## config.mk

```make
export PLATFORM = ihp-sg13g2
export DESIGN_NAME = knn_ctrl
export DESIGN_NICKNAME = d
export VERILOG_FILES = /design/src/rtl/knn_ctrl.sv
export SDC_FILE = /design/constraint.sdc
export NUM_CORES = 1
export LEC_CHECK = 0
export ABC_AREA = 1
export ABC_CLOCK_PERIOD_IN_PS = 5020
export BUFFER_PORTS_ARGS = -buffer_cell sg13g2_buf_4
export CAP_MARGIN = 20
export CORE_AREA = 20 20 157 160
export DETAILED_ROUTE_END_ITERATION = 7
export DIE_AREA = 0 0 177 180
export PLACE_DENSITY = 0.85
export SETUP_SLACK_MARGIN = 0.1
export SYNTH_ARGS = -nofsm -noshare
export SYNTH_HDL_FRONTEND = slang
export SYNTH_SLANG_ARGS = --single-unit
```

## constraint.sdc

```tcl
create_clock -name clk -period 5.02 [get_ports clk]
set_clock_uncertainty 0.1 [all_clocks]
set_input_delay 0.753 -clock clk [delete_from_list [all_inputs] [get_ports clk]]
set_output_delay 0.753 -clock clk [all_outputs]
set_load 0.02 [all_outputs]
```

## src/rtl/knn_ctrl.sv

```systemverilog
// knn_ctrl: sequencer for a k-nearest-neighbour classifier.
// It holds the query on the comparison systole for LAT cycles, captures the
// K_NUM sorted neighbours, runs a K_NUM-cycle majority vote over their labels
// (ties go to the nearer neighbour) and publishes the winning label, its vote
// count and the nearest distance with a one-cycle done pulse.
module knn_ctrl #(
    parameter int SUM_LEN = 10,
    parameter int LBL_LEN = 10,
    parameter int K_NUM   = 5,
    parameter int LAT     = 20
) (
    input  logic                              clk,
    input  logic                              rst,
    input  logic                              start,
    input  logic                              abort,
    input  logic [K_NUM-1:0][SUM_LEN-1:0]     sys_outS,
    input  logic [K_NUM-1:0][LBL_LEN-1:0]     sys_outL,
    output logic                              sys_sel,
    output logic                              busy,
    output logic                              done,
    output logic [LBL_LEN-1:0]                result_lbl,
    output logic [$clog2(K_NUM+1)-1:0]        result_cnt,
    output logic [SUM_LEN-1:0]                result_dist
);

    localparam int CNT_W  = $clog2(K_NUM + 1);
    localparam int WAIT_W = (LAT > 1) ? $clog2(LAT) : 1;
    localparam int IDX_W  = (K_NUM > 1) ? $clog2(K_NUM) : 1;

    localparam logic [WAIT_W-1:0] WAIT_LOAD = WAIT_W'(LAT - 1);
    localparam logic [IDX_W-1:0]  IDX_LAST  = IDX_W'(K_NUM - 1);

    typedef enum logic [1:0] {
        IDLE = 2'd0,
        WAIT = 2'd1,
        VOTE = 2'd2,
        DONE = 2'd3
    } state_t;

    state_t                          state;
    logic [WAIT_W-1:0]               wait_cnt;
    logic [IDX_W-1:0]                idx;
    logic [CNT_W-1:0]                best_cnt;
    logic [LBL_LEN-1:0]              best_lbl;
    logic [K_NUM-1:0][SUM_LEN-1:0]   cap_sum;
    logic [K_NUM-1:0][LBL_LEN-1:0]   cap_lbl;

    logic [CNT_W-1:0]                vote_cnt;
    logic                            vote_win;
    logic [CNT_W-1:0]                nxt_cnt;
    logic [LBL_LEN-1:0]              nxt_lbl;

    // Only the nearest captured sum drives an output; the remaining captured
    // sums are kept so the whole neighbour set is frozen together.
    logic unused_cap_sum;
    assign unused_cap_sum = ^cap_sum;

    // Count how many captured labels match the candidate at idx and decide
    // whether it strictly beats the best so far (equal counts keep the nearer).
    always_comb begin
        vote_cnt = '0;
        for (int j = 0; j < K_NUM; j++) begin
            if (cap_lbl[j] == cap_lbl[idx]) begin
                vote_cnt = vote_cnt + CNT_W'(1);
            end
        end
        vote_win = (vote_cnt > best_cnt);
        nxt_cnt  = vote_win ? vote_cnt     : best_cnt;
        nxt_lbl  = vote_win ? cap_lbl[idx] : best_lbl;
    end

    // Control FSM with registered outputs; abort overrides every state and
    // leaves the published result untouched.
    always_ff @(posedge clk or posedge rst) begin
        if (rst) begin
            state       <= IDLE;
            wait_cnt    <= '0;
            idx         <= '0;
            best_cnt    <= '0;
            best_lbl    <= '0;
            cap_sum     <= '0;
            cap_lbl     <= '0;
            sys_sel     <= 1'b0;
            busy        <= 1'b0;
            done        <= 1'b0;
            result_lbl  <= '0;
            result_cnt  <= '0;
            result_dist <= '0;
        end else begin
            done <= 1'b0;
            if (abort) begin
                state   <= IDLE;
                sys_sel <= 1'b0;
                busy    <= 1'b0;
            end else begin
                case (state)
                    IDLE: begin
                        if (start) begin
                            state    <= WAIT;
                            wait_cnt <= WAIT_LOAD;
                            sys_sel  <= 1'b1;
                            busy     <= 1'b1;
                        end
                    end
                    WAIT: begin
                        if (wait_cnt == '0) begin
                            cap_sum  <= sys_outS;
                            cap_lbl  <= sys_outL;
                            idx      <= '0;
                            best_cnt <= '0;
                            best_lbl <= '0;
                            sys_sel  <= 1'b0;
                            state    <= VOTE;
                        end else begin
                            wait_cnt <= wait_cnt - WAIT_W'(1);
                        end
                    end
                    VOTE: begin
                        best_cnt <= nxt_cnt;
                        best_lbl <= nxt_lbl;
                        if (idx == IDX_LAST) begin
                            // Publish together with done so the result is
                            // visible in the same cycle as the pulse.
                            state       <= DONE;
                            done        <= 1'b1;
                            result_lbl  <= nxt_lbl;
                            result_cnt  <= nxt_cnt;
                            result_dist <= cap_sum[0];
                        end else begin
                            idx <= idx + IDX_W'(1);
                        end
                    end
                    DONE: begin
                        state <= IDLE;
                        busy  <= 1'b0;
                    end
                    default: begin
                        state   <= IDLE;
                        sys_sel <= 1'b0;
                        busy    <= 1'b0;
                    end
                endcase
            end
        end
    end

endmodule

```

==> results_dict.tcl, run 1 <==
set metrics [dict create \
    outcome "finished, violations left" \
    violations "fanout limit" \
    mostFrequentLayoutCells "nand2_1 (141), nor2_1 (110), dfrbpq_1 (109)" \
    yosys_warnings 1 \
    reg2reg_from "idx[0]" \
    cts_buffers 17 \
    worstMarginPinSlew_ns 0.278 \
    yosysUniqueCellTypes 29 \
    nFillCells 930 \
    cts_tree "built" \
    vias_per_cell 6.06 \
    diodes 0 \
    grt_pass1_vias 5404 \
    min_period_ns 3.38 \
    p_sw_share_pct 33.8 \
    root_buffer "buf_4" \
    finalPower_w 0.00360 \
    fp.dieH_um 180 \
    cpMostUsedCell "nand2_1" \
    ir_drop_mv 6.48 \
    metal2Wirelength_um 11700 \
    worstPathArrival_ns 3.51 \
    critPathLaunchType "flip-flop" \
    drc_errors 0 \
    core_area_um2 18600 \
    die-area_um2 31900 \
    clkPwrFrac_pct 12.3 \
    wirelength_um 21500 \
    min_path_cells 2 \
    maxSlewViolCount 0 \
    layout_worst_path_cycle_share_pct 67.3 \
    metal4_length_um 1090 \
    initial_core_util_pct 59.4 \
    synth_seq_cells 109 \
    crit_end "best_lbl[6]" \
    cts_setup_buffers 0 \
    syn-num-nets 848 \
    timing.rr.end "best_lbl[6]" \
    combPwrFrac_pct 41.4 \
    drive_above_1_share_pct 18.4 \
    setup_viol 0 \
    critPathMaxStageDelay_ns 0.28 \
    yosysSeqAreaShare_pct 48.3 \
    metal3_wirelength_um 8720 \
    final_common_cell "nand2_1" \
    dr.first_iter.drc_count 293 \
    crit_start "idx[0]" \
    gr-total-overflow 0 \
    grt_pass1_wl_um 34400 \
    grt_antenna_before_repair 0 \
    cp_num_cells 26 \
    multi_input_comb_area_um2 4970 \
    clock_tree.buffer_depth 2 \
    io_buffers 89 \
    hold_viol_final 0 \
    post_drt_wl_per_cell_um 24.6 \
    end_kind "flip-flop" \
    critical_path_buf_inv_count 3 \
    fin_nets 978 \
    relSlewSlack_pct 88.9 \
    synth_ff_type "dfrbpq_1" \
    ff2ff_path_depth 26 \
    netlist_area_um2 11100 \
    required_ns 5.15 \
    path_delay_family "simple AND/OR/NAND/NOR gates" \
    seq_area_um2 5340 \
    hpwl_um 17500 \
    rsz0062_at_grt "no" \
    worstPathMaxFanout 8 \
    hold_class "reg -> reg" \
    grt.total_usage_pct 9.24 \
    powerDensity_nw_per_um2 281 \
    ant_nets 0 \
    htree_num_levels 4 \
    whs_ns 0.192 \
    critical_path_class "reg -> reg" \
    internal_power_w 0.00238 \
    vias 5301 \
    gp_congestion 0.512 \
    die_x_um 177 \
    clk-insertion-delay-late_ns 0.34 \
    r2r_slack_ns 1.64 \
    crit_slowest_cell "dfrbpq_1" \
    top_level_ports 130 \
    num_tap_cells 0 \
    syn_avg_cell_area_um2 14.9 \
    p_leak_nw 442 \
    syn_inst 744 \
    switchingPower_w 0.00122 \
    clk_pin_slew_worst_paths_ns 0.04 \
    synthToLayoutAreaGrowth_pct 15.7 \
    drv_cap 0 \
    ctsResizeCount 0 \
    hold_buffers 0 \
    cts.sinks 109 \
    max_freq_mhz 296 \
    timing.setup.tns_ns 0 \
    grt_max_degree 17 \
    drv_fanout 1 \
    rows 36 \
    dr.pass1.iters 5 \
    seqPwrFrac_pct 46.3 \
]
## logic make-up after synthesis
kind of cell | share of synthesized area [%]
AND/OR/NAND/NOR | 29.9
flip-flops | 48.3
buffers and inverters | 6.82
AO/OA/AOI/OAI | 6.33
multiplexers | 4.92
XOR/XNOR | 3.80
## power groups by stage
stage                     Combinational (W)  Sequential [W]  Clock (W)
after floorplan                     0.00112         0.00166          0
after global placement              0.00140         0.00167          0
after detailed placement            0.00146         0.00168          0
after CTS                           0.00147         0.00166   0.000453
after global routing                0.00164         0.00168   0.000482
final                               0.00149         0.00166   0.000443
## area by class of cell
cell class,count,share of cell area [%]
Clock inverter,3,0.128
Sequential cell,109,41.7
Multi-Input combinational cell,532,38.8
Timing Repair Buffer,138,12.9
Clock buffer,17,3.06
Inverter,76,3.43
## registers in the layout, indices dropped and copies added (netlist names)
signal	cells
cap_lbl	50
best_lbl	10
cap_sum	10
result_dist	10
result_lbl	10
wait_cnt	5
best_cnt	3
idx	3
result_cnt	3
state	2
busy	1
done	1
sys_sel	1
## worst min-delay path by stage
stage                    start             end  slack (ns)
floorplan           cap_sum[0]      cap_sum[0]        0.17
global placement    cap_sum[1]  result_dist[1]        0.18
detailed placement  cap_sum[8]      cap_sum[8]        0.18
CTS                 cap_sum[8]      cap_sum[8]        0.19
global route        cap_sum[8]      cap_sum[8]        0.21
finish              cap_sum[4]  result_dist[4]        0.19
## synth_stat cells (8+ instances only)
cell type / count / share of area [%]
nand2_1: 141 / 9.2
nor2_1: 110 / 7.2
dfrbpq_1: 109 / 48
inv_1: 74 / 3.6
nand3_1: 64 / 5.2
a21oi_1: 47 / 3.9
nand2_2: 34 / 3.3
mux2_1: 30 / 4.9
xnor2_1: 26 / 3.4
o21ai_1: 19 / 1.6
nor2b_1: 16 / 1.3
buf_1: 15 / 0.98
nor2_2: 8 / 0.79
## layer usage
| layer | track usage (%) | part of all wire, % |
|---|---|---|
| Metal5 | 0 | 0.0093 |
| Metal4 | 0.404 | 5.1 |
| Metal3 | 13.5 | 41 |
| Metal2 | 24.3 | 54 |
## stage by stage
step                      area (um2)  worst slack (ns)  utilization (%)  cells
after floorplan                11100              2.09                -    744
after detailed placement       12400              1.74             66.6    855
after CTS                      12800              1.71             68.8    875
after global routing           12800              1.38             68.8    875
final                          12800              1.64             68.8    875
after global placement         12400              1.84             66.6    855
## worst register-to-register path: stages, from the launching register on
cell and delay [ns]:
dfrbpq_1 0.28, buf_1 0.21, buf_1 0.18, nand2_2 0.17, nor2_1 0.09, nor2_1 0.06, nand2_1 0.05, nand2_1 0.12
nand2_2 0.16, nand2_1 0.08, nand2_1 0.05, nand2_1 0.08, nor2_2 0.09, nand2_1 0.07, nor2b_2 0.06, nand2_2 0.09
nand3_1 0.05, nand3_1 0.17, nand2_2 0.07, nand3_1 0.18, nand2_1 0.07, nand3_1 0.22, nand2_2 0.12, buf_1 0.23
nand2b_2 0.11, nand3_1 0.06, nand2_1 0.06
(Power assumes the default switching activity.)
==> run 2: changes to the inputs <==
- ABC_CLOCK_PERIOD_IN_PS: 5020 -> 3000
- CORE_AREA: 20 20 157 160 -> 20 20 169 172
- DIE_AREA: 0 0 177 180 -> 0 0 189 192
- PLACE_DENSITY: 0.85 -> 0.77
- clock period: 5.02 -> 3 ns (I/O delays scaled with it)
==> results_dict.tcl, run 2 (synthesis results as in run 1) <==
set metrics [dict create \
    wirelength_um 21200 \
    powerDensity_nw_per_um2 494 \
    nFillCells 1161 \
    hpwl_um 17000 \
    dr.first_iter.drc_count 256 \
    post_drt_wl_per_cell_um 23.5 \
    vias_per_cell 5.66 \
    stdcell_count 903 \
    cts_buffers 17 \
    min_path_cells 2 \
    largest-register "cap_lbl" \
    hold_viol_final 0 \
    root_buffer "buf_8" \
    min_period_ns 2.71 \
    die-area_um2 36300 \
    grt.total_usage_pct 8.00 \
    maxSlewViolCount 0 \
    fin_nets 1006 \
    rsz0062_at_grt "no" \
    drc_errors 0 \
    io_buffers 89 \
    end_kind "flip-flop" \
    clk-insertion-delay-late_ns 0.30 \
    diodes 0 \
    metal3_wirelength_um 8950 \
    clock_tree.buffer_depth 2 \
    outcome "finished, violations left" \
    setup_ws_ns 0.294 \
    gr-total-overflow 0 \
    ff2ff_path_depth 26 \
    p_leak_nw 619 \
    worstPathArrival_ns 2.79 \
    final_common_cell "nand2_1" \
    largest_reg_flops 50 \
    violations "fanout limit" \
    cts_tree "built" \
    whs_ns 0.190 \
    drv_fanout 1 \
    multi_input_comb_area_um2 4980 \
    initial_core_util_pct 50.4 \
    gp_congestion 0.512 \
    mostFrequentLayoutCells "nand2_1 (139), nor2_1 (110), dfrbpq_1 (107)" \
    vias 5115 \
    grt_max_degree 17 \
    relSlewSlack_pct 86.9 \
    core_area_um2 21900 \
    critPathLaunchType "flip-flop" \
    drive_above_1_share_pct 19.4 \
    hold_class "reg -> reg" \
    htree_num_levels 4 \
    grt_antenna_before_repair 0 \
    die_x_um 189 \
    setup_viol 0 \
    synthToLayoutAreaGrowth_pct 21.3 \
    ant_nets 0 \
    worstPathMaxFanout 8 \
    critical_path_class "reg -> reg" \
    rows 39 \
    required_ns 3.09 \
    dr.pass1.iters 4 \
    hold_buffers 0 \
    pre_cts_slack_ns 0.170 \
    worstMarginPinSlew_ns 0.328 \
    grt_pass1_vias 5222 \
    grt_pass1_wl_um 33100 \
    highest_layer "Metal4" \
    metal2Wirelength_um 11400 \
    top_level_ports 130 \
    placed_cells 870 \
    cts.sinks 109 \
    drv_cap 0 \
    ir_drop_mv 12.9 \
    timing.setup.tns_ns 0 \
    layout_worst_path_cycle_share_pct 90.2 \
    seq_area_um2 5340 \
    metal4_length_um 866 \
    num_tap_cells 0 \
    clk_pin_slew_worst_paths_ns 0.03 \
    fp.dieH_um 192 \
    max_freq_mhz 370 \
]
==> run 2: cell count changes in the layout (fill, tap and decap cells not counted), sizes merged <==
cell,change
buf,+28
==> run 2: final timing paths <==
| check | start | to | slack, ns |
|---|---|---|---|
| setup reg to reg | idx[0] | result_lbl[6] | 0.29 |
| min in group asynchronous | rst | result_lbl[5] | 0.36 |
| setup / recovery | idx[0] | result_lbl[6] | 0.29 |
| hold reg to reg | cap_sum[5] | cap_sum[5] | 0.19 |
| max in group asynchronous | rst | cap_lbl[17] | 1.71 |
| hold / removal | cap_sum[5] | cap_sum[5] | 0.19 |
==> run 2: stage by stage <==
step                util (%)  total power, W  area [um2]
floorplan                  -         0.00466       11100
global placement        57.2         0.00528       12500
detailed placement      57.2         0.00534       12500
CTS                     60.7         0.00657       13300
global route            61.2         0.00701       13400
finish                  61.2         0.00663       13400
==> run 2: final cells by class <==
class | count | area share, %
clock inverter | 3 | 0.122
timing repair buffer | 166 | 14.1
multi-input combinational | 532 | 37.1
inverter | 76 | 3.27
sequential | 109 | 39.8
clock buffer | 17 | 5.58
==> run 2: what timing repair did <==
action	in CTS	in global routing
resized for setup	0	5
setup buffers	0	13
endpoints found under the setup margin	0	22
==> run 2: metal layers <==
| layer | track usage (%) | up-vias |
|---|---|---|
| Metal5 | 0 | - |
| Metal1 | - | 2779 |
| Metal2 | 20.6 | 2204 |
| Metal3 | 12.3 | 132 |
| Metal4 | 0.150 | 0 |
==> run 2: report_power, final <==
| part | total (W) | switching [W] | internal (W) |
|---|---|---|---|
| clock network | 0.00121 | 0.000409 | 0.000801 |
| registers | 0.00279 | 0.000218 | 0.00257 |
| logic | 0.00263 | 0.00149 | 0.00114 |
==> run 2: critical path, cell delays in order, from the launching register on <==
cell	delay, ns
dfrbpq_2	0.26
buf_1	0.12
nand2_2	0.12
nor2b_1	0.09
nor2_1	0.06
nand2_1	0.06
nand2_1	0.11
nand2_2	0.10
buf_1	0.08
nand2_1	0.04
nand2_1	0.06
nand3_1	0.12
nor2_2	0.10
nand2_2	0.06
nand2_2	0.06
nand2_2	0.06
nand2_1	0.04
nand3_1	0.16
nand3_1	0.09
buf_4	0.11
nand2_1	0.05
nand3_1	0.05
buf_4	0.12
buf_2	0.13
nand3_1	0.14
nand3_1	0.08
nand2_1	0.05
==> run 3: changes to the inputs <==
- ABC_CLOCK_PERIOD_IN_PS: 3000 -> 2400
- clock period: 3 -> 2.4 ns (I/O delays scaled with it)
==> results_dict.tcl, run 3 (synthesis results as in run 1) <==
set metrics [dict create \
    synthToLayoutAreaGrowth_pct 37.5 \
    die_x_um 189 \
    mostFrequentLayoutCells "buf_1 (176), nand2_1 (120), dfrbpq_1 (107)" \
    timing.setup.tns_ns -10.42 \
    highest_layer "Metal4" \
    drv_fanout 1 \
    cts.sinks 109 \
    required_ns 2.47 \
    reg2reg_from "idx[1]" \
    largest-register "cap_lbl" \
    worstHoldStart "sys_outL[48]" \
    p_leak_nw 548 \
    metal4_length_um 1800 \
    final_core_util_pct 69.4 \
    vias_per_cell 5.60 \
    grt_max_degree 17 \
    num_tap_cells 0 \
    crit_start "idx[1]" \
    ir_drop_mv 15.8 \
    gp_congestion 0.513 \
    drive_above_1_share_pct 25.1 \
    htree_num_levels 4 \
    finalPower_w 0.00912 \
    critPathLaunchType "flip-flop" \
    io_buffers 89 \
    hold_viol_final 0 \
    worstPathMaxFanout 7 \
    largest_reg_flops 50 \
    violations "fanout limit, setup timing" \
    outcome "finished, violations left" \
    end_kind "flip-flop" \
    worstPathArrival_ns 2.85 \
    root_buffer "buf_8" \
    top_level_ports 130 \
    grt_pass1_wl_um 37400 \
    cts_buffers 17 \
    clock_tree.buffer_depth 2 \
    metal3_wirelength_um 9880 \
    ant_nets 0 \
    drv_cap 0 \
    hold_class "in -> reg" \
    wirelength_um 25200 \
    post_drt_wl_per_cell_um 23.9 \
    powerDensity_nw_per_um2 599 \
    layout_worst_path_cycle_share_pct 116 \
    die-area_um2 36300 \
    max_freq_mhz 360 \
    clk_pin_slew_worst_paths_ns 0.03 \
    grt_pass1_vias 5775 \
    initial_core_util_pct 50.4 \
    fin_nets 1156 \
    dr.first_iter.drc_count 424 \
    critPathMaxStageDelay_ns 0.18 \
    crit_slowest_cell "dfrbpq_2" \
    rows 39 \
    setup_viol 37 \
    vias 5901 \
    diodes 0 \
    critical_path_class "reg -> reg" \
    min_period_ns 2.78 \
    core_area_um2 21900 \
    grt_antenna_before_repair 0 \
    clk-insertion-delay-late_ns 0.29 \
    rsz0062_at_grt "yes" \
    dr.pass1.iters 5 \
    final_common_cell "buf_1" \
    drc_errors 0 \
    cts_tree "built" \
    maxSlewViolCount 0 \
    hold_buffers 0 \
    gr-total-overflow 0 \
    relSlewSlack_pct 88.1 \
    cpMostUsedCell "nand3_1" \
    setup_ws_ns -0.378 \
    fp.dieH_um 192 \
    nFillCells 1031 \
    grt.total_usage_pct 8.93 \
    hpwl_um 18300 \
    metal2Wirelength_um 13500 \
    worstMarginPinSlew_ns 0.299 \
]
-- run 3: changes by cell type in the layout (fill, tap and decap cells not counted), sizes merged --
cell	change
buf	+150
-- run 3: worst paths after layout --
kind / to / slack [ns] / cells after the start
max: best_lbl[0] / -0.38 / 25
min: cap_lbl[48] / 0.14 / 3
max reg2reg: best_lbl[0] / -0.38 / 25
min reg2reg: busy / 0.19 / 2
max in group asynchronous: cap_lbl[27] / 1.46 / 4
min in group asynchronous: best_lbl[3] / 0.22 / 2
-- run 3: metrics by stage --
stage	hold slack, ns	std cells	worst slack (ns)	instance area, um2
after floorplan	0.169	744	0.198	11100
after global placement	0.177	965	-0.210	13300
after detailed placement	0.181	965	-0.286	13300
after CTS	0.120	1026	-0.198	14500
after global routing	0.119	1053	-0.640	15200
final	0.142	1053	-0.378	15200
-- run 3: layout make-up --
type | count | area, um2 | area share [%]
sequential | 109 | 5340 | 35.1
timing repair buffer | 316 | 3500 | 23.0
clock inverter | 3 | 16.3 | 0.107
clock buffer | 17 | 749 | 4.92
multi-input combinational | 532 | 5160 | 33.9
inverter | 76 | 450 | 2.96
-- run 3: what timing repair did --
| action | 4_1_cts | 5_1_grt |
|---|---|---|
| setup buffers | 41 | 27 |
| gates resized for setup | 21 | 84 |
| setup endpoints to repair | 25 | 41 |
| cloned | 0 | 0 |
| pin swaps | 27 | 24 |
-- run 3: worst max-delay path: cells and delay by family, from the launching register on --
family / cells / cell delay (ns)
DFF: 1 / 0.18
and+or+nand+nor: 15 / 1.45
buffers and inverters: 9 / 0.83
xor gates and xnor gates: 1 / 0.10
-- run 3: metal layers --
metal / vias up / global-route usage (%)
Metal4: 0 / 0.212
Metal2: 2566 / 23.7
Metal3: 252 / 13.2
Metal1: 3083 / -
Metal5: - / 0
-- run 3: report_power, final --
group	internal, W	switching [W]	total (W)
clock	0.00100	0.000511	0.00151
sequential	0.00321	0.000220	0.00343
combinational	0.00194	0.00224	0.00418
total	0.00615	0.00297	0.00912
